This run uses the IHP SG13G2 PDK with a modified .lib file. The gates' delay, capacitance and power values were changed, so the results differ from those of the original IHP SG13G2. The other PDK files (.lef, .gds, wire RC) are unchanged.

### src/rtl/lock_key_sequencer.sv
// lock_key_sequencer: serial key loader with even-parity check for a key-locked FSM.
// Bits arrive LSB first, followed by one parity bit. A good key is released to
// the locked FSM together with its enable. Repeated parity failures lock the
// sequencer out until reset.
// Optional feature: define KEY_SCRUB_EN to hide key_out (force it to 0) outside RUN.
// All flops update on the falling clock edge. rst is asynchronous and active low.

module lock_key_sequencer #(
  parameter int KEY_W    = 8,
  parameter int MAX_FAIL = 3,
  parameter int FAIL_W   = 2
) (
  input  logic              clk,
  input  logic              rst,
  input  logic              load_req,
  input  logic              key_bit,
  input  logic              key_valid,
  output logic              key_ready,
  output logic [KEY_W-1:0]  key_out,
  output logic              fsm_en,
  output logic              key_ok,
  output logic              lockout,
  output logic [FAIL_W-1:0] fail_cnt
);

  // The counter must be able to hold KEY_W, which is the index of the parity bit.
  localparam int CNT_W = $clog2(KEY_W + 1);

  typedef enum logic [2:0] {
    IDLE,
    LOAD,
    CHECK,
    RUN,
    LOCKOUT
  } state_t;

  state_t             state;
  logic [KEY_W-1:0]   staging;
  logic               parity_bit;
  logic [CNT_W-1:0]   bit_cnt;
  logic               parity_err;
  logic [FAIL_W-1:0]  fail_next;

  // Even parity over the staged key plus its parity bit, and the next failure count
  always_comb begin
    parity_err = ^{staging, parity_bit};
    fail_next  = fail_cnt + FAIL_W'(1);
  end

  // Sequencer FSM. Output flags are registered and always track the state they belong to.
  always_ff @(negedge clk or negedge rst) begin
    if (!rst) begin
      state      <= IDLE;
      staging    <= '0;
      parity_bit <= 1'b0;
      bit_cnt    <= '0;
      key_out    <= '0;
      fail_cnt   <= '0;
      key_ready  <= 1'b0;
      fsm_en     <= 1'b0;
      key_ok     <= 1'b0;
      lockout    <= 1'b0;
    end else begin
      case (state)
        IDLE: begin
          if (load_req) begin
            state      <= LOAD;
            bit_cnt    <= '0;
            staging    <= '0;
            parity_bit <= 1'b0;
            key_ready  <= 1'b1;
          end
        end

        LOAD: begin
          if (key_valid) begin
            if (bit_cnt == CNT_W'(KEY_W)) begin
              parity_bit <= key_bit;
              key_ready  <= 1'b0;
              state      <= CHECK;
            end else begin
              for (int i = 0; i < KEY_W; i++) begin
                if (bit_cnt == CNT_W'(i)) begin
                  staging[i] <= key_bit;
                end
              end
              bit_cnt <= bit_cnt + CNT_W'(1);
            end
          end
        end

        CHECK: begin
          if (!parity_err) begin
            key_out  <= staging;
            fail_cnt <= '0;
            fsm_en   <= 1'b1;
            key_ok   <= 1'b1;
            state    <= RUN;
          end else begin
            fail_cnt <= fail_next;
            if (fail_next == FAIL_W'(MAX_FAIL)) begin
              lockout <= 1'b1;
              state   <= LOCKOUT;
            end else begin
              state <= IDLE;
            end
          end
        end

        RUN: begin
          if (load_req) begin
            state      <= LOAD;
            bit_cnt    <= '0;
            staging    <= '0;
            parity_bit <= 1'b0;
            key_ready  <= 1'b1;
            fsm_en     <= 1'b0;
            key_ok     <= 1'b0;
`ifdef KEY_SCRUB_EN
            key_out    <= '0;
`else
            key_out    <= key_out;
`endif
          end
        end

        LOCKOUT: begin
          lockout   <= 1'b1;
          key_ready <= 1'b0;
          fsm_en    <= 1'b0;
          key_ok    <= 1'b0;
        end

        default: begin
          state     <= IDLE;
          key_ready <= 1'b0;
          fsm_en    <= 1'b0;
          key_ok    <= 1'b0;
          lockout   <= 1'b0;
        end
      endcase
    end
  end

endmodule

### config.mk
export PLATFORM = ihp-sg13g2
export DESIGN_NAME = lock_key_sequencer
export DESIGN_NICKNAME = d
export VERILOG_FILES = /design/src/rtl/lock_key_sequencer.sv
export SDC_FILE = /design/constraint.sdc
export NUM_CORES = 1
export LEC_CHECK = 0
export BUFFER_PORTS_ARGS = -buffer_cell sg13g2_buf_2
export CORE_UTILIZATION = 50
export DETAILED_ROUTE_END_ITERATION = 8
export LIB_FILES = /design/modified/sg13g2_stdcell_typ_1p20V_25C.lib
export PLACE_DENSITY = 0.75
export SYNTH_ARGS = -nofsm -noshare
export SYNTH_HDL_FRONTEND = slang
export SYNTH_SLANG_ARGS = --single-unit
### constraint.sdc
create_clock -name clk -period 1.4 [get_ports clk]
set_input_delay 0.14 -clock clk [delete_from_list [all_inputs] [get_ports clk]]
set_output_delay 0.14 -clock clk [all_outputs]
set_load 0.02 [all_outputs]
### ihp-sg13g2_excerpts/config.mk
# Excerpt of ihp-sg13g2/config.mk
# The design's config.mk overrides what is set with ?=.
export DONT_USE_CELLS += \
sg13g2_lgcp_1 \
sg13g2_sighold \
sg13g2_slgcp_1 \
sg13g2_dfrbp_2
export IO_PLACER_V ?= Metal2
export IO_PLACER_H ?= Metal3
export CORE_MARGIN ?= 17.5
export PLACE_DENSITY ?= 0.65
export MIN_ROUTING_LAYER    ?= Metal2
export MAX_ROUTING_LAYER    ?= Metal5
### ihp-sg13g2_excerpts/tech.lef
# Excerpt of ihp-sg13g2/lef/sg13g2_tech.lef
LAYER Metal2
  TYPE ROUTING ;
  DIRECTION VERTICAL ;
  PITCH 0.48 ;
  WIDTH 0.20 ;
END Metal2
LAYER Metal3
  TYPE ROUTING ;
  DIRECTION HORIZONTAL ;
  PITCH 0.42 ;
  WIDTH 0.20 ;
END Metal3
LAYER Metal4
  TYPE ROUTING ;
  DIRECTION VERTICAL ;
  PITCH 0.48 ;
  WIDTH 0.20 ;
END Metal4
LAYER Metal5
  TYPE ROUTING ;
  DIRECTION HORIZONTAL ;
  PITCH 0.42 ;
  WIDTH 0.20 ;
END Metal5
# Excerpt of ihp-sg13g2/lef/sg13g2_stdcell.lef
SITE CoreSite
  CLASS CORE ;
  SIZE 0.48 BY 3.78 ;
END CoreSite
### ihp-sg13g2_excerpts/setRC.tcl
# Excerpt of ihp-sg13g2/setRC.tcl
# Resistance in kohm and capacitance in pF, per um of wire. Final timing uses extracted values instead.
set_layer_rc -layer Metal2 -resistance 2.53519E-03 -capacitance 1.69121E-04
set_layer_rc -layer Metal3 -resistance 1.54329E-03 -capacitance 1.82832E-04
set_layer_rc -layer Metal4 -resistance 6.31424E-04 -capacitance 1.66454E-04
set_layer_rc -layer Metal5 -resistance 6.84051E-04 -capacitance 8.57431E-05
set_wire_rc -signal -resistance 2.07259E-03 -capacitance 1.73072E-04
set_wire_rc -clock -resistance 2.48603E-03 -capacitance 1.44812E-04
### ihp-sg13g2_excerpts/modified/cells.lib
/* modified .lib: these are not the original PDK's values */
/* An excerpt, not the whole library; the values are the modified ones that the flow read. Cells:
   for some kinds of gate, the type with the most instances after synthesis of run 1. The tables are
   samples, cut to their first index points. Everything else is left out. */
/* /design/modified/sg13g2_stdcell_typ_1p20V_25C.lib (modified) */
library (sg13g2_stdcell_typ_1p20V_25C) {
  delay_model : table_lookup;
  capacitive_load_unit (1,pf);
  leakage_power_unit : "1pW";
  time_unit : "1ns";
  voltage_unit : "1V";
  nom_voltage : 1.2;
  power_lut_template (POWER_7x7ds1) {
    variable_1 : input_transition_time;
    variable_2 : total_output_net_capacitance;
  }
  lu_table_template (TIMING_DELAY_7x7ds1) {
    variable_1 : input_net_transition;
    variable_2 : total_output_net_capacitance;
  }
  power_lut_template (passive_POWER_7x1ds1) {
    variable_1 : input_transition_time;
  }
  cell (sg13g2_a21oi_1) {
    area : 9.072;
    cell_leakage_power : 133.938;
    pin (Y) {
      direction : "output";
      function : "!((A1*A2)+B1)";
      timing () {
        related_pin : "A1";
        timing_sense : negative_unate;
        timing_type : combinational;
        cell_rise (TIMING_DELAY_7x7ds1) {
          index_1 ("0.0186, 0.0966, 0.174");
          index_2 ("0.001, 0.0234, 0.039");
          values ( \
            "0.0548849, 0.209083, 0.314421", \
            "0.0849979, 0.24706, 0.352894", \
            "0.101482, 0.278989, 0.38617" \
          );
        }
      }
    }
    pin (A1) {
      direction : "input";
      capacitance : 0.00217002;
      rise_capacitance : 0.00214986;
      fall_capacitance : 0.00219018;
    }
    pin (A2) {
      direction : "input";
      capacitance : 0.00219563;
      rise_capacitance : 0.00222899;
      fall_capacitance : 0.00216228;
    }
    pin (B1) {
      direction : "input";
      capacitance : 0.00207237;
      rise_capacitance : 0.00212314;
      fall_capacitance : 0.00202161;
    }
  }
  cell (sg13g2_and2_1) {
    area : 9.072;
    cell_leakage_power : 78.4377;
    pin (X) {
      direction : "output";
      function : "(A*B)";
      timing () {
        related_pin : "A";
        timing_sense : positive_unate;
        timing_type : combinational;
        cell_rise (TIMING_DELAY_7x7ds1) {
          index_1 ("0.0186, 0.0966, 0.174");
          index_2 ("0.001, 0.0234, 0.039");
          values ( \
            "0.0981203, 0.199921, 0.264602", \
            "0.145761, 0.249003, 0.313571", \
            "0.177024, 0.281489, 0.346391" \
          );
        }
      }
    }
    pin (A) {
      direction : "input";
      capacitance : 0.00231373;
      rise_capacitance : 0.00231538;
      fall_capacitance : 0.00231207;
    }
    pin (B) {
      direction : "input";
      capacitance : 0.00230787;
      rise_capacitance : 0.00235644;
      fall_capacitance : 0.00225929;
    }
  }
  cell (sg13g2_buf_1) {
    area : 7.2576;
    cell_leakage_power : 123.555;
    pin (X) {
      direction : "output";
      function : "A";
      timing () {
        related_pin : "A";
        timing_sense : positive_unate;
        timing_type : combinational;
        cell_rise (TIMING_DELAY_7x7ds1) {
          index_1 ("0.0186, 0.0966, 0.174");
          index_2 ("0.001, 0.0234");
          values ( \
            "0.0675932, 0.156828", \
            "0.112845, 0.20295", \
            "0.141152, 0.232259" \
          );
        }
      }
    }
    pin (A) {
      direction : "input";
      capacitance : 0.00230866;
      rise_capacitance : 0.00233858;
      fall_capacitance : 0.00227873;
    }
  }
  cell (sg13g2_dfrbpq_1) {
    area : 48.9888;
    cell_leakage_power : 474.78;
    pin (Q) {
      direction : "output";
      function : "IQ";
      timing () {
        related_pin : "CLK";
        timing_sense : non_unate;
        timing_type : rising_edge;
        cell_rise (TIMING_DELAY_7x7ds1) {
          index_1 ("0.0186, 0.0966");
          index_2 ("0.001, 0.0234, 0.039");
          values ( \
            "0.187574, 0.265867, 0.317846", \
            "0.23266, 0.311642, 0.363761" \
          );
        }
      }
    }
    pin (CLK) {
      direction : "input";
      capacitance : 0.00254811;
      rise_capacitance : 0.0027318;
      fall_capacitance : 0.00233379;
      internal_power () {
        rise_power (passive_POWER_7x1ds1) {
          index_1 ("0.0186, 0.0966, 0.174");
          values ( \
            "0.0195528, 0.0188691, 0.0189158" \
          );
        }
      }
    }
    pin (D) {
      direction : "input";
      capacitance : 0.00130605;
      rise_capacitance : 0.00129677;
      fall_capacitance : 0.00131534;
    }
    pin (RESET_B) {
      direction : "input";
      capacitance : 0.00467973;
      rise_capacitance : 0.00468886;
      fall_capacitance : 0.00467211;
    }
    ff (IQ,IQN) {
      clear : "RESET_B'";
      clocked_on : "CLK";
      next_state : "D";
    }
  }
  cell (sg13g2_inv_1) {
    area : 5.4432;
    cell_leakage_power : 57.3329;
    pin (Y) {
      direction : "output";
      function : "!(A)";
      timing () {
        related_pin : "A";
        timing_sense : negative_unate;
        timing_type : combinational;
        cell_rise (TIMING_DELAY_7x7ds1) {
          index_1 ("0.0186, 0.0966");
          index_2 ("0.001, 0.0234, 0.039");
          values ( \
            "0.0271454, 0.112064, 0.169141", \
            "0.0525801, 0.16814, 0.227491" \
          );
        }
      }
    }
    pin (A) {
      direction : "input";
      capacitance : 0.00255203;
      rise_capacitance : 0.00259809;
      fall_capacitance : 0.00250598;
    }
  }
  cell (sg13g2_mux2_1) {
    area : 18.144;
    cell_leakage_power : 278.363;
    pin (X) {
      direction : "output";
      function : "(!S*A0)+(S*A1)";
      timing () {
        related_pin : "A0";
        timing_sense : positive_unate;
        timing_type : combinational;
        cell_rise (TIMING_DELAY_7x7ds1) {
          index_1 ("0.0186, 0.0966, 0.174");
          index_2 ("0.001, 0.0234, 0.039");
          values ( \
            "0.112756, 0.213546, 0.276899", \
            "0.163441, 0.264706, 0.328197", \
            "0.197932, 0.300472, 0.364167" \
          );
        }
      }
      internal_power () {
        related_pin : "S";
        rise_power (POWER_7x7ds1) {
          index_1 ("0.0186, 0.0966, 0.174");
          index_2 ("0.001, 0.0234");
          values ( \
            "0.0142505, 0.0148481", \
            "0.0141071, 0.0146744", \
            "0.0140581, 0.0145142" \
          );
        }
      }
    }
    pin (A0) {
      direction : "input";
      capacitance : 0.00216883;
      rise_capacitance : 0.00220195;
      fall_capacitance : 0.0021357;
    }
    pin (A1) {
      direction : "input";
      capacitance : 0.00225;
      rise_capacitance : 0.00228298;
      fall_capacitance : 0.00221701;
    }
    pin (S) {
      direction : "input";
      capacitance : 0.00393924;
      rise_capacitance : 0.00397534;
      fall_capacitance : 0.00390314;
    }
  }
  cell (sg13g2_nand2_1) {
    area : 7.2576;
    cell_leakage_power : 69.8712;
    pin (Y) {
      direction : "output";
      function : "!(A*B)";
      timing () {
        related_pin : "A";
        timing_sense : negative_unate;
        timing_type : combinational;
        cell_rise (TIMING_DELAY_7x7ds1) {
          index_1 ("0.0186, 0.0966, 0.174");
          index_2 ("0.001, 0.0234");
          values ( \
            "0.0358944, 0.137239", \
            "0.0690548, 0.204631", \
            "0.0856033, 0.258027" \
          );
        }
      }
    }
    pin (A) {
      direction : "input";
      capacitance : 0.00207787;
      rise_capacitance : 0.0021079;
      fall_capacitance : 0.00204784;
    }
    pin (B) {
      direction : "input";
      capacitance : 0.00214425;
      rise_capacitance : 0.00222914;
      fall_capacitance : 0.00205934;
    }
  }
  cell (sg13g2_nor2_1) {
    area : 7.2576;
    cell_leakage_power : 63.8511;
    pin (Y) {
      direction : "output";
      function : "!(A+B)";
      timing () {
        related_pin : "A";
        timing_sense : negative_unate;
        timing_type : combinational;
        cell_rise (TIMING_DELAY_7x7ds1) {
          index_1 ("0.0186, 0.0966, 0.174");
          index_2 ("0.001, 0.0234, 0.039");
          values ( \
            "0.0494985, 0.204042, 0.309981", \
            "0.0774205, 0.240767, 0.347063", \
            "0.0925922, 0.272811, 0.380463" \
          );
        }
      }
    }
    pin (A) {
      direction : "input";
      capacitance : 0.00304068;
      rise_capacitance : 0.00301218;
      fall_capacitance : 0.00306918;
    }
    pin (B) {
      direction : "input";
      capacitance : 0.00291906;
      rise_capacitance : 0.00299277;
      fall_capacitance : 0.00284534;
    }
  }
  cell (sg13g2_o21ai_1) {
    area : 9.072;
    cell_leakage_power : 81.0496;
    pin (Y) {
      direction : "output";
      function : "!((A1+A2)*B1)";
      timing () {
        related_pin : "A1";
        timing_sense : negative_unate;
        timing_type : combinational;
        cell_rise (TIMING_DELAY_7x7ds1) {
          index_1 ("0.0186, 0.0966, 0.174");
          index_2 ("0.001, 0.0234, 0.039");
          values ( \
            "0.0681783, 0.2281, 0.337604", \
            "0.0972553, 0.261153, 0.370945", \
            "0.116162, 0.28944, 0.399635" \
          );
        }
      }
      internal_power () {
        related_pin : "B1";
        rise_power (POWER_7x7ds1) {
          index_1 ("0.0186, 0.0966");
          index_2 ("0.001, 0.0234");
          values ( \
            "0.00305527, 0.00398177", \
            "0.00277858, 0.00355597" \
          );
        }
      }
    }
    pin (A1) {
      direction : "input";
      capacitance : 0.00273096;
      rise_capacitance : 0.00280599;
      fall_capacitance : 0.00265593;
    }
    pin (A2) {
      direction : "input";
      capacitance : 0.00270589;
      rise_capacitance : 0.00285731;
      fall_capacitance : 0.00255446;
    }
    pin (B1) {
      direction : "input";
      capacitance : 0.0025998;
      rise_capacitance : 0.00267269;
      fall_capacitance : 0.00252691;
    }
  }
  cell (sg13g2_or3_1) {
    area : 12.7008;
    cell_leakage_power : 92.6615;
    pin (X) {
      direction : "output";
      function : "(A+B+C)";
      timing () {
        related_pin : "A";
        timing_sense : positive_unate;
        timing_type : combinational;
        cell_rise (TIMING_DELAY_7x7ds1) {
          index_1 ("0.0186, 0.0966, 0.174");
          index_2 ("0.001, 0.0234, 0.039");
          values ( \
            "0.0658475, 0.134841, 0.179425", \
            "0.107551, 0.176947, 0.22149", \
            "0.135904, 0.206413, 0.250918" \
          );
        }
      }
    }
    pin (A) {
      direction : "input";
      capacitance : 0.00171219;
      rise_capacitance : 0.00171917;
      fall_capacitance : 0.00170522;
    }
    pin (B) {
      direction : "input";
      capacitance : 0.00166824;
      rise_capacitance : 0.00169249;
      fall_capacitance : 0.00164398;
    }
    pin (C) {
      direction : "input";
      capacitance : 0.00158603;
      rise_capacitance : 0.0016496;
      fall_capacitance : 0.00152247;
    }
  }
  cell (sg13g2_xnor2_1) {
    area : 14.5152;
    cell_leakage_power : 157.761;
    pin (Y) {
      direction : "output";
      function : "!(A^B)";
      timing () {
        related_pin : "A";
        timing_sense : non_unate;
        timing_type : combinational;
        cell_rise (TIMING_DELAY_7x7ds1) {
          index_1 ("0.0186, 0.0966, 0.174");
          index_2 ("0.001, 0.0234, 0.039");
          values ( \
            "0.0582038, 0.199464, 0.295691", \
            "0.0876734, 0.233884, 0.330501", \
            "0.105981, 0.263613, 0.361064" \
          );
        }
      }
    }
    pin (A) {
      direction : "input";
      capacitance : 0.00416012;
      rise_capacitance : 0.00418469;
      fall_capacitance : 0.00413556;
    }
    pin (B) {
      direction : "input";
      capacitance : 0.00376535;
      rise_capacitance : 0.00378111;
      fall_capacitance : 0.00374959;
    }
  }
}
# results with the modified .lib
Use of the excerpt's cells after synthesis of run 1.
Instances and area: dfrbpq_1 (count 29, area of all instances 1420.7 um^2); o21ai_1 (count 28, area of all instances 254.0 um^2); a21oi_1 (count 11, area of all instances 99.8 um^2); xnor2_1 (count 9, area of all instances 130.6 um^2); nand2_1 (count 9, area of all instances 65.3 um^2); mux2_1 (count 8, area of all instances 145.2 um^2); nor2_1 (count 8, area of all instances 58.1 um^2); buf_1 (count 5, area of all instances 36.3 um^2); inv_1 (count 5, area of all instances 27.2 um^2); and2_1 (count 2, area of all instances 18.1 um^2); or3_1 (count 1, area of all instances 12.7 um^2); other types (17) (count 34, area of all instances 381.0 um^2); all cells (count 149, area of all instances 2649.0 um^2).

# results with the modified .lib
==> impl_metrics.py, run 1 <==
metrics = {
    "floorplan": {
        "pin_count": 19,
        "core_um2": 4930,
        "die_h_um": 108,
        "dieArea_um2": 11600,
        "num_tap_cells": 0,
        "rows": 18,
        "start_util": 0.537,
        "fp.dieW_um": 108,
    },
    "final_layout": {
        "final_cells": 244,
        "mostFrequentLayoutCells": "inv_1, buf_1, o21ai_1",
        "nFillCells": 197,
        "fin_nets": 248,
        "drive_above_1_share": 0.270,
        "final_common_cell": "inv_1",
        "n_antenna_cell": 0,
        "area_growth_pct": 40.8,
        "fin_area_um2": 3730,
        "fin_util": 0.756,
    },
    "setup_path": {
        "cp_slowest_cell": "dfrbpq_2",
        "ff2ff_setup_slack_ns": -0.06,
        "crit_chain": "buf_8",
        "critPathRequiredTime_ns": 1.26,
        "path_class": "reg2out",
        "cp_top_family": "flip-flops",
        "r2r_cells": 6,
        "path_buf_inv": 1,
        "critPathCaptureType": "output port",
        "critPathMaxStageDelay_ns": 0.25,
        "critPathLaunchType": "flop",
        "r2r_end": "key_out[7]$_DFFE_NN0P_",
        "crit_fanout": 3,
        "cp-startpoint": "key_ok$_DFFE_NN0P_",
        "cp-endpoint": "key_ok",
        "r2r-start": "staging[7]$_DFFE_NN0P_",
        "cp.depth": 1,
        "crit_arrival_ns": 1.37,
    },
    "power": {
        "pwr-share-comb": 0.339,
        "p_leak_nw": 110,
        "swShare": 0.201,
        "p_int_w": 0.00435,
        "pwr-share-seq": 0.505,
        "p_clk_frac": 0.156,
        "power.density_nw_per_um2": 1460,
        "max-vdd-ir-drop_mv": 9.54,
        "p_sw_w": 0.00109,
        "p_total_w": 0.00544,
    },
    "routing": {
        "vias": 1394,
        "wl_um": 5330,
        "drtPass1Iterations": 4,
        "drcViolationCount": 0,
        "ant_nets": 0,
        "drt_iter0_drc": 85,
        "wire_per_inst_um": 21.8,
        "vias_per_cell": 5.71,
    },
    "logic_synthesis": {
        "ys_seq_area_frac": 0.536,
        "syn_avg_cell_area_um2": 17.8,
        "syn-cell-area_um2": 2650,
        "yosys_warnings": 1,
        "synth_cell_types": 28,
        "syn_inst": 149,
        "synth_top_flop_cell": "dfrbpq_1",
        "ys_seq_elements": 29,
        "syn_nets": 154,
    },
    "timing": {
        "setup_slack_ns": -0.113,
        "finalMaxSlewViolations": 0,
        "tightestPinTransition_ns": 0.258,
        "slew_headroom": 0.897,
        "fin_skew_ns": 0.0235,
        "final-hold-violation-count": 0,
        "drv_fanout": 0,
        "setup_viol": 29,
        "rsz0062_at_grt": "yes",
    },
    "clock_tree": {
        "clk_path_buf_depth": 2,
        "cts-root-buf": "buf_4",
        "htree_num_levels": 3,
        "cts_inserted_buffers": 9,
        "cts_num_sinks": 29,
        "path_clk_slew_ns": 0.04,
        "cts_tree": "built",
        "clock_latency_ns": 0.31,
    },
    "place": {
        "finalWeightedCongestion": 0.455,
        "portBuffers": 18,
        "dp_cells": 187,
        "hpwl_um": 3520,
        "dpl-instance-area_um2": 2990,
    },
    "global_routing": {
        "grt_pass1_wl_um": 8360,
        "grt_pass1_vias": 1359,
        "grt_max_degree": 9,
        "antenna_found_initial": 0,
        "grt_overflow_total": 0,
        "gr-usage-all-layers": 0.0675,
    },
    "hold_path": {
        "hold_class": "reg2reg",
    },
    "status": {
        "violations": "setup timing",
        "status": "finished, violations left",
    },
    "flow_run": {
        "max-cap-violations": 0,
    },
}
## per-layer routing
metal,track usage,routed length [um],share of wire
Metal2,0.184,3030,0.57
Metal5,0,0,0
Metal4,0.00169,165,0.031
Metal3,0.0956,2130,0.40
## kinds of logic after synthesis
| family | synth area share |
|---|---|
| xor gates and xnor gates | 0.0548 |
| AOI/OAI and AO/OA | 0.154 |
| muxes | 0.0623 |
| and+or+nand+nor | 0.156 |
| buffers and inverters | 0.0363 |
| DFF | 0.536 |
## power by group through the flow
stage / Sequential, W / Clock [W] / Combinational, W
floorplan: 0.00273 / 0.0000850 / 0.000938
global placement: 0.00270 / 0.0000850 / 0.00136
detailed placement: 0.00271 / 0.0000850 / 0.00139
CTS: 0.00274 / 0.000841 / 0.00173
global route: 0.00276 / 0.000928 / 0.00198
finish: 0.00275 / 0.000846 / 0.00185
## stage by stage
stage               hold WS (ns)  setup slack (ns)  TNS [ns]
global route               0.385            -0.162     -3.08
detailed placement         0.355            -0.346     -4.89
floorplan                  0.320            -0.202     -2.25
CTS                        0.371            -0.109     -1.55
global placement           0.344            -0.267     -3.87
finish                     0.368            -0.113     -1.75
## registers in the layout (all words and copies together), names as in the netlist
register and flops:
state 3, bit_cnt 4, lockout 1, parity_bit 1
key_out 8, fail_cnt 2, key_ready 1, staging 8
key_ok 1
## layout make-up
cell class                      count  area, um^2  share of cell area
Clock inverter                     32         174              0.0467
Multi-Input combinational cell    108        1150               0.309
Timing Repair Buffer               62         797               0.214
Sequential cell                    29        1450               0.390
Inverter                            4        21.8             0.00584
Clock buffer                        9         131              0.0350
## synth_stat cells (2+ instances only)
library cell	count	area, um^2
a21o_1	2	25.4
a21oi_1	11	99.8
a221oi_1	2	29.0
and2_1	2	18.1
buf_1	5	36.3
dfrbpq_1	29	1420
inv_1	5	27.2
mux2_1	8	145
nand2_1	9	65.3
nand2b_1	7	63.5
nand3_1	2	18.1
nand3b_1	2	25.4
nand4_1	3	32.7
nor2_1	8	58.1
nor2b_1	6	54.4
o21ai_1	28	254
xnor2_1	9	131
## repair_timing
| action | 4_1_cts | 5_1_grt |
|---|---|---|
| resized for setup | 35 | 9 |
| setup buffers | 13 | 6 |
| pin swaps | 4 | 15 |
| setup endpoints to repair | 27 | 42 |
| hold buffers | 0 | 0 |
| endpoints found under the hold margin | 0 | 0 |
## worst min-delay path by stage
stage               cells after the start                       to                     from
finish                                  2   staging[2]$_DFFE_NN0P_   staging[2]$_DFFE_NN0P_
global placement                        2   staging[0]$_DFFE_NN0P_   staging[0]$_DFFE_NN0P_
detailed placement                      2   staging[0]$_DFFE_NN0P_   staging[0]$_DFFE_NN0P_
global route                            2   staging[2]$_DFFE_NN0P_   staging[2]$_DFFE_NN0P_
CTS                                     2  fail_cnt[0]$_DFFE_NN0P_  fail_cnt[0]$_DFFE_NN0P_
floorplan                               2   staging[0]$_DFFE_NN0P_   staging[0]$_DFFE_NN0P_
No activity file was read; power rests on OpenSTA's default activity.
==> run 2: changes to the inputs <==
RECOVER_POWER = 25   (was unset)
# results with the modified .lib
==> impl_metrics.py, run 2 (synthesis gave the netlist of run 1 again) <==
metrics = {
    "power": {
        "p_leak_nw": 109,
        "max-vdd-ir-drop_mv": 9.53,
        "power.density_nw_per_um2": 1460,
        "p_total_w": 0.00544,
    },
    "hold_path": {
        "hold_class": "reg2reg",
        "hold_path.startpoint": "staging[2]$_DFFE_NN0P_",
        "holdPathEnd": "staging[2]$_DFFE_NN0P_",
        "min_path_cells": 2,
    },
    "floorplan": {
        "core_um2": 4930,
        "dieArea_um2": 11600,
        "num_tap_cells": 0,
        "pin_count": 19,
        "start_util": 0.537,
        "fp.dieW_um": 108,
        "rows": 18,
        "die_h_um": 108,
    },
    "setup_path": {
        "ff2ff_setup_slack_ns": -0.06,
        "r2r_cells": 6,
        "path_class": "reg2out",
        "cp-startpoint": "key_ok$_DFFE_NN0P_",
        "critPathRequiredTime_ns": 1.26,
        "critPathLaunchType": "flop",
        "crit_arrival_ns": 1.37,
        "cp_top_family": "flip-flops",
        "cp_slowest_cell": "dfrbpq_2",
        "r2r_end": "key_out[7]$_DFFE_NN0P_",
        "critPathMaxStageDelay_ns": 0.25,
        "crit_fanout": 3,
        "path_buf_inv": 1,
        "critPathCaptureType": "output port",
        "crit_chain": "buf_8",
        "r2r-start": "staging[7]$_DFFE_NN0P_",
    },
    "routing": {
        "wl_um": 5310,
        "wire_per_inst_um": 21.8,
        "drtPass1Iterations": 4,
        "vias": 1396,
        "route.metal3.wl_um": 2120,
        "wl_metal2_um": 3020,
        "drt_iter0_drc": 87,
        "wl_metal4_um": 169,
        "drcViolationCount": 0,
        "ant_nets": 0,
        "vias_per_cell": 5.72,
    },
    "place": {
        "dpl-instance-area_um2": 2990,
        "hpwl_um": 3520,
        "portBuffers": 18,
        "post-place-ws_ns": -0.346,
        "finalWeightedCongestion": 0.455,
    },
    "clock_tree": {
        "cts_inserted_buffers": 9,
        "htree_num_levels": 3,
        "cts_num_sinks": 29,
        "cts_tree": "built",
        "clock_latency_ns": 0.31,
        "cts-root-buf": "buf_4",
        "clk_path_buf_depth": 2,
        "path_clk_slew_ns": 0.04,
        "cts_hold_buf": 0,
    },
    "final_layout": {
        "reg_top3": "key_out x8, staging x8, bit_cnt x4",
        "fin_area_um2": 3730,
        "area_growth_pct": 40.7,
        "mostFrequentLayoutCells": "inv_1, buf_1, o21ai_1",
        "regArea_um2": 1450,
        "final_common_cell": "inv_1",
        "fin_nets": 248,
        "drive_above_1_share": 0.262,
        "fin_util": 0.756,
        "n_antenna_cell": 0,
        "nFillCells": 199,
        "multi_input_area_um2": 1150,
    },
    "global_routing": {
        "grt_overflow_total": 0,
        "antenna_found_initial": 0,
        "gr-usage-all-layers": 0.0675,
        "grt_max_degree": 9,
        "grt_pass1_wl_um": 8360,
        "grt_pass1_vias": 1359,
    },
    "timing": {
        "finalMaxSlewViolations": 0,
        "fin_skew_ns": 0.0235,
        "setup_slack_ns": -0.114,
        "hold_ws_ns": 0.368,
        "final-hold-violation-count": 0,
        "drv_fanout": 0,
        "rsz0062_at_grt": "yes",
        "slew_headroom": 0.896,
        "setup_viol": 29,
        "tightestPinTransition_ns": 0.261,
    },
    "status": {
        "status": "finished, violations left",
        "violations": "setup timing",
    },
    "flow_run": {
        "max-cap-violations": 0,
    },
}
[run 2: area by class of cell]
| class | count | area share |
|---|---|---|
| multi-input combinational | 108 | 0.310 |
| timing repair buffer | 62 | 0.213 |
| clock inverter | 32 | 0.0467 |
| clock buffer | 9 | 0.0351 |
| sequential | 29 | 0.390 |
| inverter | 4 | 0.00584 |
[run 2: worst max-delay path by stage]
stage	slack (ns)	end	cells after the start
after floorplan	-0.20	staging[2]$_DFFE_NN0P_	6
after global placement	-0.27	staging[2]$_DFFE_NN0P_	6
after detailed placement	-0.35	staging[5]$_DFFE_NN0P_	6
after CTS	-0.11	key_ok	1
after global routing	-0.16	fsm_en	1
final	-0.11	key_ok	1
[run 2: per-stage QoR]
| step | setup TNS, ns | instances |
|---|---|---|
| global route | -3.08 | 244 |
| CTS | -1.55 | 240 |
| floorplan | -2.25 | 149 |
| global placement | -3.87 | 187 |
| finish | -1.76 | 244 |
| detailed placement | -4.89 | 187 |
[run 2: timing repair]
action / in CTS / in global routing
pin swaps: 4 / 15
setup endpoints to repair: 27 / 42
resized for setup: 35 / 9
cloned: 0 / 0
setup buffers: 13 / 6
[run 2: where the power goes]
| group | total [W] | internal, W | switching [W] |
|---|---|---|---|
| Clock | 0.000846 | 0.000527 | 0.000319 |
| Combinational | 0.00184 | 0.00120 | 0.000644 |
| Sequential | 0.00275 | 0.00262 | 0.000128 |
[run 2: metal layers]
layer	vias up	share of wire	global-route usage
Metal5	-	0	0
Metal4	0	0.032	0.00169
Metal3	43	0.40	0.0956
Metal2	626	0.57	0.184
Metal1	727	-	-
